--- src/rtl/booth_uc.sv ---
// booth_uc: sequencing FSM for a radix-2 Booth multiplier (Q/A/M datapath).
// Optional feature macro: BOOTH_CYCLE_COUNT_EN adds the 8-bit Ciclos output
// holding the CARGA..DESPL cycle count of the last completed multiplication.
module booth_uc #(
    parameter int N  = 4,
    parameter int CW = 3
) (
    input  logic       clk,
    input  logic       reset,
    input  logic       inicio,
    input  logic       q0,
    input  logic       q_1,
    output logic       CargaM,
    output logic       CargaQ,
    output logic       InicA,
    output logic       CargaA,
    output logic       Resta,
    output logic       DesplazaA,
    output logic       DesplazaQ,
    output logic       Fin
`ifdef BOOTH_CYCLE_COUNT_EN
    ,
    output logic [7:0] Ciclos
`endif
);

    typedef enum logic [2:0] {
        S_IDLE,
        S_CARGA,
        S_EVAL,
        S_OP,
        S_DESPL,
        S_FIN
    } state_t;

    localparam logic [CW-1:0] LAST_ITER = CW'(N - 1);

    state_t        r_state;
    logic [CW-1:0] r_cnt;
    logic          r_opsel;
    logic          w_last;

    assign w_last = (r_cnt == LAST_ITER);
    assign Resta  = r_opsel;

    // State, iteration counter, op-select and strobes; each strobe is
    // registered alongside the state it belongs to, so it is high exactly
    // while the FSM sits in that state.
    always_ff @(posedge clk) begin
        if (reset) begin
            r_state   <= S_IDLE;
            r_cnt     <= '0;
            r_opsel   <= 1'b0;
            CargaM    <= 1'b0;
            CargaQ    <= 1'b0;
            InicA     <= 1'b0;
            CargaA    <= 1'b0;
            DesplazaA <= 1'b0;
            DesplazaQ <= 1'b0;
            Fin       <= 1'b0;
        end else begin
            CargaM    <= 1'b0;
            CargaQ    <= 1'b0;
            InicA     <= 1'b0;
            CargaA    <= 1'b0;
            DesplazaA <= 1'b0;
            DesplazaQ <= 1'b0;
            Fin       <= 1'b0;
            case (r_state)
                S_IDLE: begin
                    if (inicio) begin
                        r_state <= S_CARGA;
                        CargaM  <= 1'b1;
                        CargaQ  <= 1'b1;
                        InicA   <= 1'b1;
                    end
                end
                S_CARGA: begin
                    r_cnt   <= '0;
                    r_state <= S_EVAL;
                end
                S_EVAL: begin
                    case ({q0, q_1})
                        2'b10: begin
                            r_opsel <= 1'b1;
                            r_state <= S_OP;
                            CargaA  <= 1'b1;
                        end
                        2'b01: begin
                            r_opsel <= 1'b0;
                            r_state <= S_OP;
                            CargaA  <= 1'b1;
                        end
                        default: begin
                            r_state   <= S_DESPL;
                            DesplazaA <= 1'b1;
                            DesplazaQ <= 1'b1;
                        end
                    endcase
                end
                S_OP: begin
                    r_state   <= S_DESPL;
                    DesplazaA <= 1'b1;
                    DesplazaQ <= 1'b1;
                end
                S_DESPL: begin
                    r_cnt <= r_cnt + CW'(1);
                    if (w_last) begin
                        r_state <= S_FIN;
                        Fin     <= 1'b1;
                    end else begin
                        r_state <= S_EVAL;
                    end
                end
                S_FIN: begin
                    if (inicio) begin
                        Fin <= 1'b1;
                    end else begin
                        r_state <= S_IDLE;
                    end
                end
                default: begin
                    r_state <= S_IDLE;
                end
            endcase
        end
    end

`ifdef BOOTH_CYCLE_COUNT_EN
    logic [7:0] r_cyc;
    logic [7:0] w_cyc_inc;

    assign w_cyc_inc = (r_cyc == 8'hFF) ? 8'hFF : r_cyc + 8'd1;

    // Busy-cycle counter; CARGA loads 1 (cleared, then counts itself) and
    // the DESPL->FIN edge latches the count including that final DESPL cycle.
    always_ff @(posedge clk) begin
        if (reset) begin
            r_cyc  <= '0;
            Ciclos <= '0;
        end else begin
            case (r_state)
                S_CARGA: r_cyc <= 8'd1;
                S_EVAL,
                S_OP:    r_cyc <= w_cyc_inc;
                S_DESPL: begin
                    r_cyc <= w_cyc_inc;
                    if (w_last) begin
                        Ciclos <= w_cyc_inc;
                    end
                end
                default: r_cyc <= r_cyc;
            endcase
        end
    end
`endif

endmodule

--- config.mk ---
export PLATFORM = ihp-sg13g2
export DESIGN_NAME = booth_uc
export DESIGN_NICKNAME = d
export VERILOG_FILES = /design/src/rtl/booth_uc.sv
export SDC_FILE = /design/constraint.sdc
export NUM_CORES = 1
export LEC_CHECK = 0
export ABC_AREA = 0
export ABC_CLOCK_PERIOD_IN_PS = 850
export BUFFER_PORTS_ARGS = -buffer_cell sg13g2_buf_2
export CORE_AREA = 22 22 85 88
export DETAILED_ROUTE_END_ITERATION = 7
export DIE_AREA = 0 0 107 110
export SYNTH_ARGS = -nofsm -noshare
export SYNTH_HDL_FRONTEND = slang
export SYNTH_SLANG_ARGS = --single-unit
--- constraint.sdc ---
create_clock -name clk -period 0.85 [get_ports clk]
set_clock_uncertainty 0.1 [all_clocks]
set_input_delay 0.0425 -clock clk [delete_from_list [all_inputs] [get_ports clk]]
set_output_delay 0.0425 -clock clk [all_outputs]
set_load 0.005 [all_outputs]
# After elaboration in Yosys (flattened, before gate mapping)
# Index checks and enable logic that the tools add are counted.
[totals]
ff_bits = 11
inputBits = 5
wordCells = 41
[classes]
n_addsub = 1
n_eq_ne = 10
n_mux = 13
bitwise_logic = 2
reduce_logical = 8
[ops]
columns = ["cell", "n"]
rows = [
  ["one-hot mux 3 bit (6 select lines)", 1],
  ["two-way mux 3 bit", 4],
  ["equality test 3 x 2 -> 1 bit (second input constant)", 3],
  ["equality test 3 bit (second input constant)", 2],
  ["one-hot mux 1 bit (2 select lines)", 3],
  ["one-hot mux 3 bit (2 select lines)", 1],
  ["OR reduction 2 bit", 3],
  ["two-way mux 1 bit", 4],
  ["inequality test 2 bit (second input constant)", 2],
  ["AND reduction 2 bit", 2],
  ["nonzero test 2 bit", 2],
  ["adder 3 x 1 -> 3 bit (second input constant)", 1],
  ["equality test 3 x 1 -> 1 bit (second input constant)", 1],
  ["logical NOT 3 bit", 1],
  ["equality test 2 x 1 -> 1 bit (second input constant)", 1],
  ["equality test 2 bit (second input constant)", 1],
  ["inverter 1 bit", 2],
]

# Depth between registers and ports, before layout
# Gate-level depths: netlist of the first run.
[logic_depth]
word_depth = 4
depth_mapped = 5

# Least setup slack after synthesis of the first run
# Ideal clock, no wire load.
[synth_path]
kind = "register to register"
from = "register r_state[1]"
to = "register r_opsel, in the netlist Resta"
setup_ns = 0.123
arrival_time_ns = 0.634
setup_slack_ns = -0.007
path_stages_with_launch = 6
cell_sequence = "dfrbpq_1 -> buf_8 -> inv_2 -> nor4_2 -> nand2b_1 -> a21oi_1"
[synth_via]
elab_chain_cells = 2
[synth_rtl]
columns = ["element", "line", "text"]
rows = [
  ["start: declaration", "38", "state_t r_state;"],
  ["start signal: assignment", "51", "r_state <= S_IDLE;"],
  ["start signal: assignment", "72", "r_state <= S_CARGA;"],
  ["start signal: assignment", "80", "r_state <= S_EVAL;"],
  ["equality test 3 x 2 -> 1 bit", "69", "case (r_state)"],
  ["AND reduction 2 bit (no source line)", "n/a", ""],
  ["end signal: assignment", "53", "r_opsel <= 1'b0;"],
  ["end signal: assignment", "85", "r_opsel <= 1'b1;"],
  ["end signal: assignment", "90", "r_opsel <= 1'b0;"],
  ["end: declaration", "40", "logic r_opsel;"],
]
# Every way passes these cells.
# A chain may end at the register's enable or synchronous reset.

# Worst setup path after layout of the first run
[layout_path]
from = "register r_state[2]"
to = "register r_state[1]"
[layout_via]
elab_chain_cells = 3
word_cells_on_any_way = 10
[layout_rtl]
columns = ["element", "line"]
rows = [
  ["equality test 3 bit / logical NOT 3 bit (equally long branches)", "69"],
  ["inequality test 2 bit (no source line)", "n/a"],
  ["AND reduction 2 bit (no source line)", "n/a"],
]
# Parallel ways exist; a longest one is shown, timed or not.

==> flow_summary.json, run 1 <==
{
  "violations": "setup timing",
  "vias": 556,
  "clock_tree.root_cell": "buf_2",
  "critical_path.max_stage_delay_ns": 0.20,
  "drtAntennaViolNets": 0,
  "core_um2": 4041,
  "grt_remaining_overflow": 0,
  "die_area_um2": 11770,
  "rr_endpoint": "r_state[1]$_SDFFE_PP0P_",
  "finalSetupTns_ns": -0.1069,
  "grt_usage": 0.02696,
  "finalSetupViolCount": 4,
  "end_kind": "flop",
  "drt_iter0_drc": 40,
  "numCtsBuffers": 3,
  "period_minus_slack_ns": 0.9000,
  "finalMaxSlewViolations": 0,
  "finalHoldViolCount": 0,
  "period_share": 1.059,
  "antenna_found_initial": 0,
  "synthMostInstantiatedCell": "dfrbpq_1",
  "fin_util": 0.3718,
  "r2r_slack_ns": -0.05,
  "synth.area.mux_share": 0,
  "yosys_register_bits": 11,
  "drv_fanout": 0,
  "nets": 118,
  "fp.dieW_um": 107,
  "antenna_cells": 0,
  "place_area_um2": 1346,
  "synth_ff_type": "dfrbpq_1",
  "ir_worst_vdd_uv": 2903,
  "synth_compound_area_frac": 0.1704,
  "wire_per_inst_um": 17.95,
  "outcome": "finished with violations",
  "holdWs_ns": 0.003819,
  "ys_warn_count": 1,
  "fin_ws_ns": -0.05003,
  "critical_path_class": "flop to flop",
  "synth_comb_area_leader": "simple AND/OR/NAND/NOR gates",
  "design_area_um2": 1502,
  "max_freq_mhz": 1111,
  "cp_max_fo": 7,
  "wirelength_um": 2010,
  "synth_top_area_share": 0.4918,
  "power-per-cell-area_nw_per_um2": 729.0,
  "layout-drive-gt1-share": 0.3125,
  "taps": 0,
  "synth_common_cells": "dfrbpq_1, o21ai_1, a21oi_1",
  "max_slew_margin": 0.9254,
  "path_buf_inv": 2,
  "worst_ep_arrival_time_ns": 0.85,
  "viasPerCell": 4.964,
  "rsz0062_at_grt": "yes",
  "cts_buffer_depth": 2,
  "gp_congestion": 0.4531,
  "cts_sinks": 11,
  "tightestPinTransition_ns": 0.1870,
  "clkLatencyLatePin_ns": 0.17,
  "num_rows": 17,
  "drtPass1Iterations": 4,
  "htreeDepth": 1,
  "synthesis.area_um2": 1096,
  "critical_path_required_ns": 0.80,
  "synth_area_per_cell_um2": 15.88,
  "hold-path-cell-count": 3,
  "crit_start": "r_state[2]$_SDFFE_PP0P_",
  "port_buffers": 12,
  "critPathLaunchType": "flop",
  "drc": 0,
  "grt_pass1_vias": 570,
  "synthCells": 69,
  "maxCapViolCount": 0,
  "yosysSeqAreaShare": 0.4918,
  "ios": 13,
  "clk_pin_slew_ns": 0.07,
  "die_h_um": 110,
  "synthXorXnorAreaFrac": 0.01325,
  "p_leak_nw": 167.9,
  "syn_to_final_growth_pct": 37.09,
  "pre_cts_slack_ns": -0.04876,
  "ff2ff_path_depth": 5,
  "synth_area_leaders": "dfrbpq_1, o21ai_1, a21oi_1",
  "synth_top_cell_by_area": "dfrbpq_1",
  "crit_slowest_cell": "dfrbpq_2",
  "min-delay-start": "q0",
  "path_cells": "buf_8, nor4_2, buf_2, nor2b_1, a21oi_1",
  "min_path_type": "input port to flop",
  "tritoncts": "done",
  "nFillCells": 258,
  "yosys.area_share.simple": 0.2335,
  "path_depth": 5,
  "endpoint": "r_state[1]$_SDFFE_PP0P_",
  "cpLargestDelayFamily": "buffers and inverters",
  "synth_cell_types": 24,
  "grt_max_degree": 8,
  "dp_hpwl_um": 1589,
  "start_util": 0.2712,
  "grt_pass1_wl_um": 3348,
  "r2r-start": "r_state[2]$_SDFFE_PP0P_"
}
## power by group
part	internal (mW)	switching (mW)
clock	0.0742	0.112
sequential	0.729	0.0151
combinational	0.0872	0.0773
## what timing repair did
action                                 in CTS  in global routing
gates resized for setup                     8                  5
hold buffers                                2                  0
setup buffers                               4                  1
endpoints found under the hold margin       5                  0
setup endpoints to repair                  10                 10
pin swaps                                   9                  6
## registers in the layout (all words and copies together) (netlist names)
name / flops
r_cnt: 3
CargaA: 1
InicA: 1
r_state: 3
Resta: 1
DesplazaQ: 1
Fin: 1
## per-stage QoR
| step | total power, mW | cells |
|---|---|---|
| 5_1_grt | 1.142 | 112 |
| 4_1_cts | 1.092 | 111 |
| 3_5_place_dp | 0.9009 | 101 |
| 6_report | 1.095 | 112 |
| 3_3_place_gp | 0.8976 | 101 |
| 2_1_floorplan | 0.8475 | 79 |
## layout by cell type (no fill, tap or decap), drive strengths merged, types with 2 or more instances in the layout
cell type    instances
nor4                 2
a21oi                8
nand3                3
o21ai                9
buf                 36
a22oi                3
nor2                 6
and2                 5
nor2b                6
dfrbpq              11
inv                  5
dlygate4sd3          2
tiehi               11
## area by class of cell
| type | count | area (um^2) | area share |
|---|---|---|---|
| clock buffer | 3 | 27.22 | 0.01812 |
| clock inverter | 1 | 5.443 | 0.003623 |
| inverter | 4 | 25.40 | 0.01691 |
| multi-input combinational | 47 | 462.7 | 0.3080 |
| sequential | 11 | 547.9 | 0.3647 |
| tie | 11 | 79.83 | 0.05314 |
| timing repair buffer | 35 | 353.8 | 0.2355 |
## worst min-delay path: cells and delay by family
| kind | cells | cell delay [ns] |
|---|---|---|
| AOI/OAI and AO/OA | 2 | 0.14 |
| buffers and inverters | 1 | 0.06 |
## logic make-up (layout without fill, tap and decap cells)
group	count (synthesis)	count (layout)
and+or+nand+nor	26	26
AOI/OAI and AO/OA	20	20
xor gates and xnor gates	1	1
DFF	11	11
buffers and inverters	10	43
other	1	11
## metal layers
layer / up-vias / wire (um) / GRT usage
Metal1: 315 / - / -
Metal4: 0 / 64 / 0
Metal2: 228 / 1238 / 0.07884
Metal3: 13 / 707 / 0.03408
Metal5: - / 0 / 0
## worst min path at each step
stage                           endpoint
CTS                   Resta$_SDFFE_PP0P_
finish                Resta$_SDFFE_PP0P_
global route          Resta$_SDFFE_PP0P_
global placement      Resta$_SDFFE_PP0P_
floorplan             Resta$_SDFFE_PP0P_
detailed placement  DesplazaQ$_SDFF_PP0_
(Power assumes the default switching activity.)
==> run 2, diff against run 1 <==
- CORE_AREA: 22 22 85 88 -> 18 18 81 84
- DIE_AREA: 0 0 107 110 -> 0 0 99 102
- PLACE_DENSITY: not set -> 0.45
==> run 2 against run 1 <==
The flow still finishes with violations (setup timing). Clock power increased by 5%. Global-route usage rose by 0.41 points. Largest power group unchanged. First-iteration DRC count decreased by 23%. Wire length increased by 0.35%.
==> flow_summary.json, run 2 (synthesized netlist as in run 1, its figures left out) <==
{
  "htreeDepth": 1,
  "ios": 13,
  "wirelength_um": 2017,
  "dp.cells": 101,
  "hold-path-cell-count": 4,
  "grt_usage": 0.03108,
  "final_common_cell": "buf_2",
  "die_area_um2": 10100,
  "p_comb_frac": 0.155,
  "critical_path_required_ns": 0.80,
  "fin_ws_ns": -0.01166,
  "drt_iter0_drc": 31,
  "layout-drive-gt1-share": 0.2832,
  "rsz0062_at_grt": "yes",
  "drc": 0,
  "ff_latch_area_um2": 546.1,
  "p_clk_frac": 0.176,
  "ff2ff_path_depth": 4,
  "fin_cells": 113,
  "min_path_type": "input port to flop",
  "dp_hpwl_um": 1532,
  "p_leak_nw": 161.2,
  "vias": 577,
  "critical_path.max_stage_delay_ns": 0.22,
  "fp.dieW_um": 99,
  "grt_max_degree": 9,
  "core_um2": 4010,
  "numCtsBuffers": 3,
  "cts_sinks": 11,
  "p_sw_frac": 0.1956,
  "max_slew_margin": 0.9425,
  "design_area_um2": 1470,
  "drtPass1Iterations": 4,
  "min-delay-start": "q_1",
  "antenna_cells": 0,
  "intPower_uw": 893.7,
  "finalHoldViolCount": 0,
  "multiInputGateArea_um2": 462.7,
  "seqPwrFrac": 0.669,
  "finalSetupViolCount": 6,
  "outcome": "finished with violations",
  "ir_worst_vdd_uv": 2530,
  "gp_congestion": 0.4396,
  "nets": 119,
  "cp_max_fo": 5,
  "netSwitchingPower_uw": 217.4,
  "clk_pin_slew_ns": 0.07,
  "grt_remaining_overflow": 0,
  "clkLatencyLatePin_ns": 0.17,
  "worst_ep_arrival_time_ns": 0.82,
  "syn_to_final_growth_pct": 34.11,
  "power-per-cell-area_nw_per_um2": 756.1,
  "start_util": 0.2733,
  "critical_path_class": "flop to flop",
  "nFillCells": 282,
  "drtAntennaViolNets": 0,
  "finalMaxSlewViolations": 0,
  "port_buffers": 12,
  "cts_buffer_depth": 2,
  "drv_fanout": 0,
  "antenna_found_initial": 0,
  "period_share": 1.014,
  "period_minus_slack_ns": 0.8617,
  "final_cell_mix": "buf_2, buf_1, tiehi",
  "tritoncts": "done",
  "maxCapViolCount": 0,
  "grt_pass1_wl_um": 3420,
  "die_h_um": 102,
  "top_regs": "r_cnt (3), r_state (3)",
  "finalSetupTns_ns": -0.04294,
  "fin_util": 0.3665,
  "crit_slowest_cell": "dfrbpq_2",
  "viasPerCell": 5.106,
  "path_cells": "nor2_2, nor2b_2, a22oi_1, a21oi_1",
  "clock_tree.root_cell": "buf_2",
  "r2r-start": "r_state[1]$_SDFFE_PP0P_",
  "place_area_um2": 1330,
  "wire_per_inst_um": 17.85,
  "critPathLaunchType": "flop",
  "num_rows": 17,
  "end_kind": "flop",
  "max_freq_mhz": 1161,
  "grt_pass1_vias": 589,
  "tightestPinTransition_ns": 0.1441,
  "crit_start": "r_state[1]$_SDFFE_PP0P_",
  "violations": "setup timing",
  "taps": 0
}
## run 2: through the flow
step	hold WS, ns	worst slack, ns	power, mW
2_1_floorplan	-0.004783	0.0001383	0.8475
3_3_place_gp	0.1159	-0.06172	0.8988
3_5_place_dp	0.1196	-0.05839	0.8986
4_1_cts	0.01140	-0.02609	1.110
5_1_grt	0.01976	-0.08382	1.169
6_report	0.01932	-0.01166	1.111
## run 2: path summary, 6_finish.rpt
kind                             endpoint  slack, ns
hold reg to reg        Resta$_SDFFE_PP0P_       0.21
setup / recovery  r_state[2]$_SDFFE_PP0P_      -0.01
setup reg to reg  r_state[2]$_SDFFE_PP0P_      -0.01
hold / removal         Resta$_SDFFE_PP0P_       0.02
## run 2: critical path: cells and delay by family (launching register included)
| kind | cells | cell delay (ns) |
|---|---|---|
| flops | 1 | 0.22 |
| simple gates | 2 | 0.21 |
| compound gates | 2 | 0.20 |
## run 2: final cells by class
type | count | share of cell area
Clock buffer | 3 | 0.01852
Clock inverter | 1 | 0.003704
Inverter | 4 | 0.01605
Multi-Input combinational cell | 47 | 0.3148
Sequential cell | 11 | 0.3716
Tie cell | 11 | 0.05432
Timing Repair Buffer | 36 | 0.2210
## run 2: timing repair
action,in CTS,in global routing
setup endpoints to repair,9,10
pin swaps,9,3
hold buffers,3,0
setup buffers,4,1
gates resized for setup,5,4
endpoints found under the hold margin,5,0
## run 2: layer usage
layer / routed length, um / global-route usage / vias up
Metal5: 0 / 0 / -
Metal4: 36 / 0 / 0
Metal3: 802 / 0.04534 / 12
Metal2: 1178 / 0.08275 / 247
Metal1: - / - / 318
## run 2: power by group through the flow
stage	sequential, mW	clock (mW)	combinational [mW]
floorplan	0.748	0	0.0991
global placement	0.755	0	0.144
detailed placement	0.755	0	0.143
CTS	0.743	0.204	0.162
global route	0.743	0.231	0.195
finish	0.744	0.196	0.172
